### src/rtl/dca_lsu_inst_sequencer.sv
// LSU instruction sequencer: gates operand channels, hands one instruction at a time
// downstream, and tracks outstanding write credits for fences and group drains.
module dca_lsu_inst_sequencer #(
    parameter  int NUM_CH       = 3,
    parameter  int BW_INST      = 32,
    parameter  int CREDIT_DEPTH = 4,
    localparam int BW_CREDIT    = $clog2(CREDIT_DEPTH + 1)
) (
    input  logic                 clk,
    input  logic                 rst,
    input  logic                 clear,
    input  logic                 enable,
    input  logic                 inst_valid,
    input  logic [BW_INST-1:0]   inst_data,
    input  logic [NUM_CH-1:0]    inst_ch_req,
    input  logic                 inst_wr,
    input  logic                 inst_fence,
    input  logic                 inst_last,
    output logic                 inst_ready,
    input  logic [NUM_CH-1:0]    ch_ready,
    output logic [NUM_CH-1:0]    ch_issue,
    output logic                 down_valid,
    output logic [BW_INST-1:0]   down_data,
    input  logic                 down_done,
    input  logic                 wr_ack,
    output logic [BW_CREDIT-1:0] credit_count,
    output logic                 busy,
    output logic                 group_done,
    output logic                 err_underflow
);

    // state     | meaning
    // IDLE      | ready to accept the next instruction
    // WAIT_DONE | instruction presented downstream, waiting for down_done
    // DRAIN     | last instruction of a group done, waiting for credits to return
    typedef enum logic [1:0] {
        IDLE      = 2'd0,
        WAIT_DONE = 2'd1,
        DRAIN     = 2'd2
    } state_t;

    localparam logic [BW_CREDIT-1:0] CREDIT_MAX = BW_CREDIT'(CREDIT_DEPTH);
    localparam logic [BW_CREDIT-1:0] CREDIT_ONE = BW_CREDIT'(1);

    state_t state_q;
    state_t state_d;
    logic   last_q;
    logic   accept;
    logic   ch_ok;
    logic   credit_ok;
    logic   fence_ok;
    logic   drain_done;
    logic   credit_inc;
    logic   credit_dec;

    // every requested channel must be ready; unrequested channels are don't-care
    assign ch_ok     = &(ch_ready | ~inst_ch_req);
    assign credit_ok = ~inst_wr | (credit_count < CREDIT_MAX);
    assign fence_ok  = ~inst_fence | (credit_count == '0);

    // rst and clear gate accept so nothing is handed out while control is being reset
    assign accept = ~rst & ~clear & enable & inst_valid & (state_q == IDLE)
                  & ch_ok & credit_ok & fence_ok;

    assign drain_done = (state_q == DRAIN)
                      & ((credit_count == '0) | ((credit_count == CREDIT_ONE) & wr_ack));

    assign inst_ready = accept;
    assign ch_issue   = accept ? inst_ch_req : '0;
    assign down_valid = (state_q == WAIT_DONE);
    assign busy       = (state_q != IDLE);

    always_ff @(posedge clk or posedge rst) begin
        if (rst) begin
            state_q <= IDLE;
        end else begin
            state_q <= state_d;
        end
    end

    always_comb begin
        state_d    = state_q;
        group_done = 1'b0;
        case (state_q)
            IDLE: begin
                if (accept) begin
                    state_d = WAIT_DONE;
                end
            end
            WAIT_DONE: begin
                if (enable && down_done) begin
                    state_d = last_q ? DRAIN : IDLE;
                end
            end
            DRAIN: begin
                if (drain_done) begin
                    group_done = 1'b1;
                    state_d    = IDLE;
                end
            end
            default: begin
                state_d = IDLE;
            end
        endcase
        if (clear) begin
            state_d    = IDLE;
            group_done = 1'b0;
        end
    end

    always_ff @(posedge clk or posedge rst) begin
        if (rst) begin
            down_data <= '0;
            last_q    <= 1'b0;
        end else if (accept) begin
            down_data <= inst_data;
            last_q    <= inst_last;
        end
    end

    // credits keep counting through clear and regardless of enable
    assign credit_inc = accept & inst_wr;
    assign credit_dec = wr_ack;

    always_ff @(posedge clk or posedge rst) begin
        if (rst) begin
            credit_count  <= '0;
            err_underflow <= 1'b0;
        end else if (credit_inc && !credit_dec) begin
            credit_count <= credit_count + CREDIT_ONE;
        end else if (credit_dec && !credit_inc) begin
            if (credit_count == '0) begin
                err_underflow <= 1'b1;
            end else begin
                credit_count <= credit_count - CREDIT_ONE;
            end
        end
    end

endmodule

### config.mk
export PLATFORM = asap7
export DESIGN_NAME = dca_lsu_inst_sequencer
export DESIGN_NICKNAME = d
export VERILOG_FILES = /design/src/rtl/dca_lsu_inst_sequencer.sv
export SDC_FILE = /design/constraint.sdc
export NUM_CORES = 1
export LEC_CHECK = 0
export ABC_AREA = 1
export ABC_CLOCK_PERIOD_IN_PS = 405
export BUFFER_PORTS_ARGS = -buffer_cell BUFx2_ASAP7_75t_R
export CAP_MARGIN = 15
export CORE_MARGIN = 0.5
export CORE_UTILIZATION = 45
export CORNER = WC
export DETAILED_ROUTE_END_ITERATION = 12
export HOLD_SLACK_MARGIN = 15.0
export MAX_ROUTING_LAYER = M5
export PLACE_DENSITY = 0.76
export SLEW_MARGIN = 20
export SYNTH_ARGS = -nofsm -noshare
export SYNTH_HDL_FRONTEND = slang
export SYNTH_SLANG_ARGS = --single-unit
### constraint.sdc
# times in ps, capacitances in fF
create_clock -name clk -period 405 [get_ports clk]
set_input_delay 60.75 -clock clk [delete_from_list [all_inputs] [get_ports clk]]
set_output_delay 60.75 -clock clk [all_outputs]
set_load 3 [all_outputs]
==> impl_results.md, run 1 <==
* DRT antenna net count at 0
* Yosys top cell area share at 0.495
* PwrDens at 10200 mW/mm^2
* Area delta synth->final at 54.7%
* CP Launch Type: flop
* Placed insts at 412
* 1st-iter DRT viols at 33
* Post-synth ARST share at 1.00
* Largest stage delay, worst path at 119 ps
* Least-Margin Pin Slew at 104 ps
* Critical-path cell list: INVx4 > NAND2x2 > NAND3x2 > NOR3x2 > BUFx6f > AND2x4 > BUFx6f
* Setup Crit Path Kind: flop to output port
* Fmax at 2.22 GHz
* First-pass detailed-route iteration total at 3
* CTS tree: done
* CP endpoint kind: output port
* Number of remaining DRC errors at 0
* Hold Crit Class: input pin to async pin
* CTS H-Tree Depth at 2
* Clk Tree Root Cell: BUFx2
* Post-route cell area at 46.2 sq um
* Fin crit period at 450 ps
* Vias per cell at 5.24
* Syn Area/Cell at 0.136 sq um
* Nets at 459
* Max_cap viols at 0
* Cells after synthesis at 219
* Fillcell total at 353
* FP Rows at 30
* Number of diodes at 0
* Total gr overflow at 0
* Die Width at 9.14 microns
* Most common cell in the synthesized netlist: INVx1
* Static Leak at 507 nW
* Run status: finished, violations left
* Area of the core at 65.6 sq um
* Port buffer count at 90
* Total track usage at 0.118
* Detailed Route WL at 596 microns
* Delay-heaviest family, CP: flip-flops
* Clock Skews at 7.35 ps
* Crit path top cell by count: BUFx6f
* Share of layout cells above drive strength 1 at 0.454
* Data required, critical path at 344 ps
* DP Wirelength at 434 microns
* Most frequent cells after synthesis: 49 x INVx1, 41 x NOR2x1, 39 x DFFASRHQNx1, 34 x AO21x1, 11 x NAND2x1
* Slew margin rel. at 0.675
* CP Buf/Inv Count at 3
* Placer Congestion at 0.624
* Yosys warning count at 1
* Initial Util at 0.455
* Largest net degree at the start of global routing at 38
* Largest cells by area after synthesis: DFFASRHQNx1 50%, NOR2x1 12%, AO21x1 10%, INVx1 7.2%, NAND2x1 3.2%
* Synthesized cell area at 29.8 sq um
* RSZ-0062 raised after global routing: true
* Vias at 2461
* Total CTS buffers at 5
* Crit-path max FO at 4
* WL/cell at 1.27 microns
* Worst setup margin at -45.2 ps
* Clock sink count at 39
* Failing checks: negative setup slack
* Worst-path clk slew at 55 ps
* Pins Over Slew Limit at 0
* Worst path slowest cell: DFFASRHQNx1
* Post-DP Area at 40.6 sq um
* Leading area contributor after synthesis: DFFASRHQNx1
* CP arrival at 389 ps
* Maximum vdd ir drop at 2.28 mV
* Final core utilization at 0.704
* Max Buffers Root-to-Sink at 2
* Setup_tns at -665 ps
* First-pass GRT wire length at 1020 microns
* #FFs+latches synth at 39
* Die area at 83.6 sq um
* Sequential fraction of the synthesis area at 0.495
* Ys flop type: DFFASRHQNx1
* Final setup vio count at 24
* Vias in the first global route at 2522
* Non-filler cells, final at 470
* Tcrit/Tclk final at 1.11
* Fin. Hold Viols at 0
* Worst-Skew Late Latency at 78 ps
* Cell variety after synth at 24
* Tot Pwr at 0.000472 W
* Die height at 9.14 microns
* IO Pins at 91
## metrics by stage
| step | hold WS (ps) | worst slack (ps) |
|---|---|---|
| 4_1_cts | 20.5 | -49.9 |
| 2_1_floorplan | 64.8 | -23.5 |
| 3_3_place_gp | 83.8 | 13.9 |
| 6_report | 20.4 | -45.2 |
| 5_1_grt | 18.8 | -63.8 |
| 3_5_place_dp | 83.4 | 9.19 |
## timing repair
action | in CTS | in global routing
endpoints found under the hold margin | 34 | 0
setup endpoints to repair | 5 | 41
resized for setup | 22 | 12
hold buffers | 34 | 0
setup buffers | 10 | 6
pin swaps | 8 | 3
cloned | 0 | 2
## state kept, by name (all words and copies together), names as in the netlist
register and cells:
credit_count 3, down_data 32, err_underflow 1, last_q 1
state_q 2
## cell type report
type / instances / area (sq um) / area share
clock buffer: 5 / 0.365 / 0.00789
clock inverter: 1 / 0.0875 / 0.00189
inverter: 51 / 2.36 / 0.0512
multi-input combinational: 120 / 12.3 / 0.267
sequential: 39 / 14.8 / 0.320
tap: 60 / 1.75 / 0.0379
tie: 39 / 1.71 / 0.0369
timing repair buffer: 155 / 12.8 / 0.277
## worst register-to-register path, stage delays in order (launching register included)
cell,delay (ps)
DFFASRHQNx1,119
INVx4,26
NAND2x2,20
NAND3x2,27
NOR3x2,32
BUFx6f,33
BUFx2,30
BUFx6f,27
BUFx12f,28
BUFx12f,30
NOR2x1,15
AO21x1,26
## path summary, 6_finish.rpt
check | from | cells past startpoint | end | slack, ps
worst min register to register | err_underflow | 1 | err_underflow | 82
worst max-delay path | credit_count[2] | 7 | ch_issue[2] | -45
worst max register to register | credit_count[2] | 11 | down_data[5] | -32
max in group asynchronous | rst | 4 | down_data[27] | 284
min in group clk | inst_data[9] | 3 | down_data[9] | 28
worst min-delay path | rst | 3 | down_data[1] | 20
## power breakdown
group          total (W)  switching [W]  internal [W]
Clock          0.0000390      0.0000280     0.0000110
Sequential      0.000186      0.0000324      0.000154
Combinational   0.000247       0.000124      0.000123
Total           0.000472       0.000184      0.000288
## cell families after synthesis
kind of cell           synth area share
AND/OR/NAND/NOR                   0.251
buffers and inverters            0.0977
other                           0.00147
flip-flops                        0.495
XOR/XNOR                         0.0215
AO/OA/AOI/OAI                     0.133
## metal layers
| metal | routed length [microns] | part of all wire | track usage | vias to the layer above |
|---|---|---|---|---|
| M3 | 296 | 0.50 | 0.182 | 147 |
| M5 | 37 | 0.062 | 0.0435 | 0 |
| M4 | 45 | 0.076 | 0.0303 | 56 |
| M1 | - | - | - | 995 |
| M6 | 0 | 0 | - | 0 |
| M2 | 217 | 0.36 | 0.191 | 1263 |
| M7 | 0 | 0 | - | - |
## placed cells by master, fill, tap and decap left out, drive strengths merged
cell type,count
NOR3,1
AND3,4
INV,52
DFFASRHQN,39
TIEHI,39
OR2,1
XOR2,4
NAND3,6
AO32,1
OA21,3
BUF,160
AO21,34
OAI21,5
AND4,1
NOR2,42
NAND2,13
AND2,4
OR3,1
Power figures use the tool's default switching activity.
==> run 2: changes to the inputs <==
--- a/config.mk
+++ b/config.mk
@@ -16,6 +16,7 @@
 export HOLD_SLACK_MARGIN = 15.0
 export MAX_ROUTING_LAYER = M5
 export PLACE_DENSITY = 0.76
+export SKIP_LAST_GASP = 1
 export SLEW_MARGIN = 20
 export SYNTH_ARGS = -nofsm -noshare
 export SYNTH_HDL_FRONTEND = slang
==> run 2 against run 1 <==
The flow still finishes with violations (negative setup slack); largest cell class unchanged; worst setup slack got worse by 0.21 ps; clock power hardly changed; combinational power is essentially flat; maximum frequency hardly changed; global-route usage about the same; critical path depth stayed put; critical path type unchanged; register-to-register slack improved by 2 ps.
==> impl_results.md, run 2 (synthesized netlist as in run 1, its figures left out) <==
* Failing checks: negative setup slack
* Regs by FF count: down_data x32, credit_count x3, state_q x2
* Final setup vio count at 23 (-4.2%)
* CP Launch Type: flop
* Clock sink count at 39 (unchanged)
* DRT antenna net count at 0 (unchanged)
* Fin crit period at 450 ps (+0.205 ps)
* Worst-Skew Late Latency at 78 ps (about the same)
* Tcrit/Tclk final at 1.11 (about the same)
* Pins Over Slew Limit at 0 (unchanged)
* 1st-iter DRT viols at 25 (-24%)
* DP Wirelength at 434 microns (unchanged)
* CP arrival at 390 ps (about the same)
* Number of remaining DRC errors at 0 (unchanged)
* Number of diodes at 0 (unchanged)
* Fin. Hold Viols at 0 (unchanged)
* Die height at 9.14 microns (unchanged)
* Vias in the first global route at 2509 (-0.52%)
* Vias at 2471 (+0.41%)
* Maximum vdd ir drop at 1.90 mV (-17%)
* IO Pins at 91 (unchanged)
* Nets at 459 (unchanged)
* Area delta synth->final at 55.6%
* Worst setup margin at -45.4 ps (-0.206 ps)
* Area of the core at 65.6 sq um (unchanged)
* Total gr overflow at 0 (unchanged)
* Commonest non-fill, non-tap cell in the layout: BUFx2
* Vias per cell at 5.26 (+0.41%)
* Detailed Route WL at 602 microns (+1.0%)
* CTS H-Tree Depth at 2 (unchanged)
* Max_cap viols at 0 (unchanged)
* Least-Margin Pin Slew at 104 ps (+0.521 ps)
* Hold Crit Class: input pin to async pin
* Clock Skews at 7.15 ps (-0.204 ps)
* RSZ-0062 raised after global routing: true
* Share of layout cells above drive strength 1 at 0.461 (+0.00732)
* Max FFs per register at 32 (unchanged)
* First-pass GRT wire length at 1020 microns (-0.29%)
* Total track usage at 0.118 (about the same)
* Setup_tns at -631 ps (+33.6 ps)
* Most frequent cells in the layout: 141 x BUFx2, 47 x INVx1, 39 x DFFASRHQNx1, 39 x TIEHIx1, 36 x NOR2x1
* Setup Crit Path Kind: flop to output port
* Static Leak at 515 nW (+1.6%)
* Setup slack after placement at 9.19 ps (unchanged)
* Worst-path clk slew at 56 ps (about the same)
* Clk Tree Root Cell: BUFx2
* Placer Congestion at 0.624 (unchanged)
* Total CTS buffers at 5 (unchanged)
* CTS tree: done
* Die area at 83.6 sq um (unchanged)
* FP Rows at 30 (unchanged)
* Fmax at 2.22 GHz (about the same)
* PwrDens at 10200 mW/mm^2 (about the same)
* Largest Register: down_data
* Initial Util at 0.455 (unchanged)
* WL/cell at 1.28 microns (+1.0%)
* Crit-path max FO at 4 (unchanged)
* First-pass detailed-route iteration total at 3 (unchanged)
* CP endpoint kind: output port
* Slew margin rel. at 0.674 (-0.00163)
* Data required, critical path at 344 ps (about the same)
* Largest net degree at the start of global routing at 38 (unchanged)
* Max Buffers Root-to-Sink at 2 (unchanged)
* Port buffer count at 90 (unchanged)
* Run status: finished, violations left
* Die Width at 9.14 microns (unchanged)
run 2: per-stage QoR:
step / total power (W) / instances / hold slack, ps / area, sq um / util
6_report: 0.000475 / 470 / 19.4 / 46.4 / 0.708
5_1_grt: 0.000494 / 470 / 17.4 / 46.4 / 0.708
4_1_cts: 0.000471 / 462 / 20.5 / 44.6 / 0.680
3_5_place_dp: 0.000424 / 412 / 83.4 / 40.6 / 0.619
3_3_place_gp: 0.000422 / 410 / 83.8 / 40.3 / 0.614
2_1_floorplan: 0.000355 / 257 / 64.8 / 31.6 / -
run 2: worst paths after layout:
| path | end | slack [ps] | startpoint | depth (start not counted) |
|---|---|---|---|---|
| max | ch_issue[2] | -45 | credit_count[2] | 7 |
| min | down_data[1] | 19 | rst | 3 |
| max reg2reg | down_data[8] | -30 | state_q[1] | 11 |
| min reg2reg | err_underflow | 82 | err_underflow | 1 |
| max in group asynchronous | down_data[27] | 284 | rst | 4 |
| min in group clk | down_data[9] | 27 | inst_data[9] | 3 |
run 2: routing by layer:
metal / vias to the layer above / track usage / routed length (microns)
M7: - / - / 0
M1: 995 / - / -
M2: 1262 / 0.194 / 212
M6: 0 / - / 0
M5: 0 / 0.0400 / 35
M3: 159 / 0.182 / 304
M4: 55 / 0.0303 / 50
run 2: timing repair:
action / CTS / global route
gates resized for setup: 11 / 29
hold buffers: 34 / 0
pin swaps: 8 / 5
endpoints found under the hold margin: 34 / 0
gates cloned: 0 / 2
setup buffers: 10 / 6
endpoints found under the setup margin: 5 / 41
run 2: layout make-up:
type	count	area, sq um
clock inverters	1	0.0875
well taps	60	1.75
flip-flops and latches	39	14.8
clock buffers	5	0.365
multi-input cells	120	12.5
inverters	51	2.36
tie cells	39	1.71
repair buffers	155	12.9
fillers	361	19.2
run 2: worst max-delay path, stage by stage, from the launching register on:
cell         delay [ps]
DFFASRHQNx1         119
INVx4                26
NAND2x2              19
NAND3x2              27
NOR3x2               32
BUFx6f               33
AND2x4               27
BUFx6f               26
run 2: power by group:
| group | internal, W | switching (W) |
|---|---|---|
| registers | 0.000154 | 0.0000337 |
| logic | 0.000125 | 0.000123 |
| clock network | 0.0000110 | 0.0000280 |
| total | 0.000290 | 0.000185 |
==> run 3: changes to the inputs <==
--- a/config.mk
+++ b/config.mk
@@ -7,12 +7,12 @@
 export LEC_CHECK = 0
 export ABC_AREA = 1
 export ABC_CLOCK_PERIOD_IN_PS = 405
-export BUFFER_PORTS_ARGS = -buffer_cell BUFx2_ASAP7_75t_R
+export BUFFER_PORTS_ARGS = -buffer_cell BUFx3_ASAP7_75t_R
 export CAP_MARGIN = 15
-export CORE_MARGIN = 0.5
 export CORE_UTILIZATION = 45
 export CORNER = WC
 export DETAILED_ROUTE_END_ITERATION = 12
+export GPL_TIMING_DRIVEN = 1
 export HOLD_SLACK_MARGIN = 15.0
 export MAX_ROUTING_LAYER = M5
 export PLACE_DENSITY = 0.76
==> run 3 against run 2 <==
The run still ends with negative setup slack unresolved; first-iteration DRC count rose by 72%; sequential share of layout area fell by 0.34 points; non-clock buffer count fell by 6; combinational power grew 7%; critical path type unchanged; largest cell class unchanged; highest routed layer unchanged.
==> impl_results.md, run 3 (synthesized netlist as in run 1, its figures left out) <==
* Regs by FF count: down_data x32, credit_count x3, state_q x2
* WHS Endpoint: down_data[10]
* Vias at 2464 (-0.28%)
* WL M4 at 65 microns (+30%)
* PwrDens at 10700 mW/mm^2 (+4.6%)
* Critical register-to-register path startpoint: credit_count[2]
* Setup slack after placement at 9.89 ps (+0.705 ps)
* Psw at 0.000186 W (+0.58%)
* Largest Register: down_data
* WL/cell at 1.45 microns (+13%)
* Fillcell total at 334 (-7.5%)
* CTS H-Tree Depth at 2 (unchanged)
* Max FFs per register at 32 (unchanged)
* Total track usage at 0.108 (-0.0103)
* M3 Wirelength at 331 microns (+8.9%)
* Largest net degree at the start of global routing at 30 (-21%)
* Number of diodes at 0 (unchanged)
* FP Rows at 29 (-3.3%)
* Clk Tree Root Cell: BUFx2
* Post-DP Area at 41.7 sq um (+2.8%)
* Number of remaining DRC errors at 0 (unchanged)
* Reg2Reg Setup Slack at -26 ps (+4 ps)
* Detailed-routing wirelength on M2 at 228 microns (+7.5%)
* Placer Congestion at 0.597 (-4.4%)
* Least-Margin Pin Slew at 78.1 ps (-26.4 ps)
* Vias per cell at 5.31 (+1.0%)
* Seq pwr share at 0.369 (-0.026)
* Data required, critical path at 344 ps (about the same)
* Multi-input logic area at 12.2 sq um (-2.8%)
* Worst setup margin at -39.7 ps (+5.76 ps)
* Worst-Skew Late Latency at 79 ps (about the same)
* Hold path depth at 3
* Vias in the first global route at 2405 (-4.1%)
* Die height at 10.1 microns (+11%)
* Static Leak at 530 nW (+2.9%)
* Tcrit/Tclk final at 1.10 (-0.0142)
* Final setup vio count at 22 (-4.3%)
* Crit-path max FO at 6 (+2)
* Worst-path clk slew at 56 ps (about the same)
* Fin crit period at 445 ps (-5.76 ps)
* 1st-iter DRT viols at 43 (+72%)
* Commonest non-fill, non-tap cell in the layout: BUFx3
* RSZ-0062 raised after global routing: true
* Initial Util at 0.471 (+0.0157)
* Failing checks: negative setup slack
* Max_cap viols at 0 (unchanged)
* Max Buffers Root-to-Sink at 2 (unchanged)
* DRT antenna net count at 0 (unchanged)
* Hold_sp: inst_data[10]
* CP arrival at 384 ps (-6 ps)
* Clock Skews at 8.48 ps (+1.33 ps)
* Maximum vdd ir drop at 2.85 mV (+50%)
* Fmax at 2.25 GHz (+1.3%)
* First-pass GRT wire length at 1080 microns (+5.8%)
* R2R Path End: down_data[19]
* Hold Crit Class: input pin to flop
* Logic pwr share at 0.532 (+0.009)
* Final hold slack at 25.5 ps (+6.05 ps)
* Clock sink count at 39 (unchanged)
* Most frequent cells in the layout: 90 x BUFx3, 53 x BUFx2, 49 x INVx1
* Run status: finished, violations left
* Worst r2r path cells at 9 (-2)
* Total CTS buffers at 5 (unchanged)
* Fin. Hold Viols at 0 (unchanged)
* Slew margin rel. at 0.756 (+0.0825)
* CP endpoint kind: output port
* Clock power frac at 0.099 (+0.017)
* DP Wirelength at 478 microns (+9.9%)
* Pins Over Slew Limit at 0 (unchanged)
* Total gr overflow at 0 (unchanged)
* Port buffer count at 90 (unchanged)
* Register area at 14.8 sq um (unchanged)
* Area delta synth->final at 57.3%
* Share of layout cells above drive strength 1 at 0.438 (-0.0226)
* First-pass detailed-route iteration total at 3 (unchanged)
* IO Pins at 91 (unchanged)
* Nets at 453 (-1.3%)
* Die area at 103 sq um (+23%)
* Die Width at 10.1 microns (+11%)
* Area of the core at 63.4 sq um (-3.3%)
* Post-route cell area at 46.9 sq um (+1.1%)
* CP Launch Type: flop
* Switching fraction of total power at 0.370 (-0.0189)
* Setup Crit Path Kind: flop to output port
* CTS tree: done
* Internal Power at 0.000316 W (+9.0%)
* Detailed Route WL at 671 microns (+11%)
-- run 3: cell types whose count changed in the layout (fill, tap and decap cells not counted), moves of 2 or more --
cell,previous run,this run
BUFx10,0,2
NOR2x2,6,1
NOR2x1,36,41
INVx1,47,49
BUFx3,4,90
BUFx2,141,53
BUFx6f,10,6
-- run 3: critical path, cell delays in order (launching register included) --
cell         delay, ps
DFFASRHQNx1        121
INVx4               25
NAND2x2             19
NAND3x2             32
NOR3x2              37
AND2x2              41
BUFx6f              27
-- run 3: metrics by stage --
| step | util | setup TNS (ps) | power (W) | cells |
|---|---|---|---|---|
| 2_1_floorplan | - | -65.0 | 0.000355 | 257 |
| 3_3_place_gp | 0.652 | 0 | 0.000443 | 407 |
| 3_5_place_dp | 0.658 | 0 | 0.000446 | 409 |
| 4_1_cts | 0.723 | -701 | 0.000503 | 459 |
| 5_1_grt | 0.740 | -926 | 0.000521 | 464 |
| 6_report | 0.740 | -534 | 0.000502 | 464 |
-- run 3: area by class of cell --
type / count / area share
clock buffer: 7 / 0.0137
clock inverter: 1 / 0.00186
inverter: 51 / 0.0494
multi-input combinational: 120 / 0.259
sequential: 39 / 0.315
tap: 58 / 0.0360
tie: 39 / 0.0363
timing repair buffer: 149 / 0.289
-- run 3: timing repair --
item / 4_1_cts / 5_1_grt
hold endpoints to repair: 44 / 0
setup endpoints to repair: 5 / 42
cloned: 2 / 2
resized for setup: 5 / 20
pin swaps: 8 / 6
setup buffers: 5 / 4
hold buffers: 35 / 0
-- run 3: worst max path at each step --
stage | from | slack [ps] | cells past startpoint | end
detailed placement | credit_count[1] | 10 | 5 | inst_ready
CTS | state_q[1] | -54 | 6 | ch_issue[2]
global route | state_q[1] | -54 | 6 | ch_issue[0]
global placement | credit_count[0] | 11 | 5 | inst_ready
finish | credit_count[2] | -40 | 6 | ch_issue[0]
floorplan | state_q[0] | -24 | 7 | credit_count[0]
-- run 3: power groups by stage --
| stage | registers [W] | logic [W] | clock network [W] |
|---|---|---|---|
| global route | 0.000188 | 0.000280 | 0.0000529 |
| floorplan | 0.000187 | 0.000168 | 0 |
| finish | 0.000185 | 0.000267 | 0.0000497 |
| detailed placement | 0.000187 | 0.000259 | 0 |
| CTS | 0.000185 | 0.000267 | 0.0000515 |
| global placement | 0.000188 | 0.000256 | 0 |
-- run 3: layer usage --
layer | share of wire | GRT usage
M7 | 0 | -
M6 | 0 | -
M5 | 0.067 | 0.0406
M4 | 0.097 | 0.0337
M3 | 0.49 | 0.164
M2 | 0.34 | 0.169
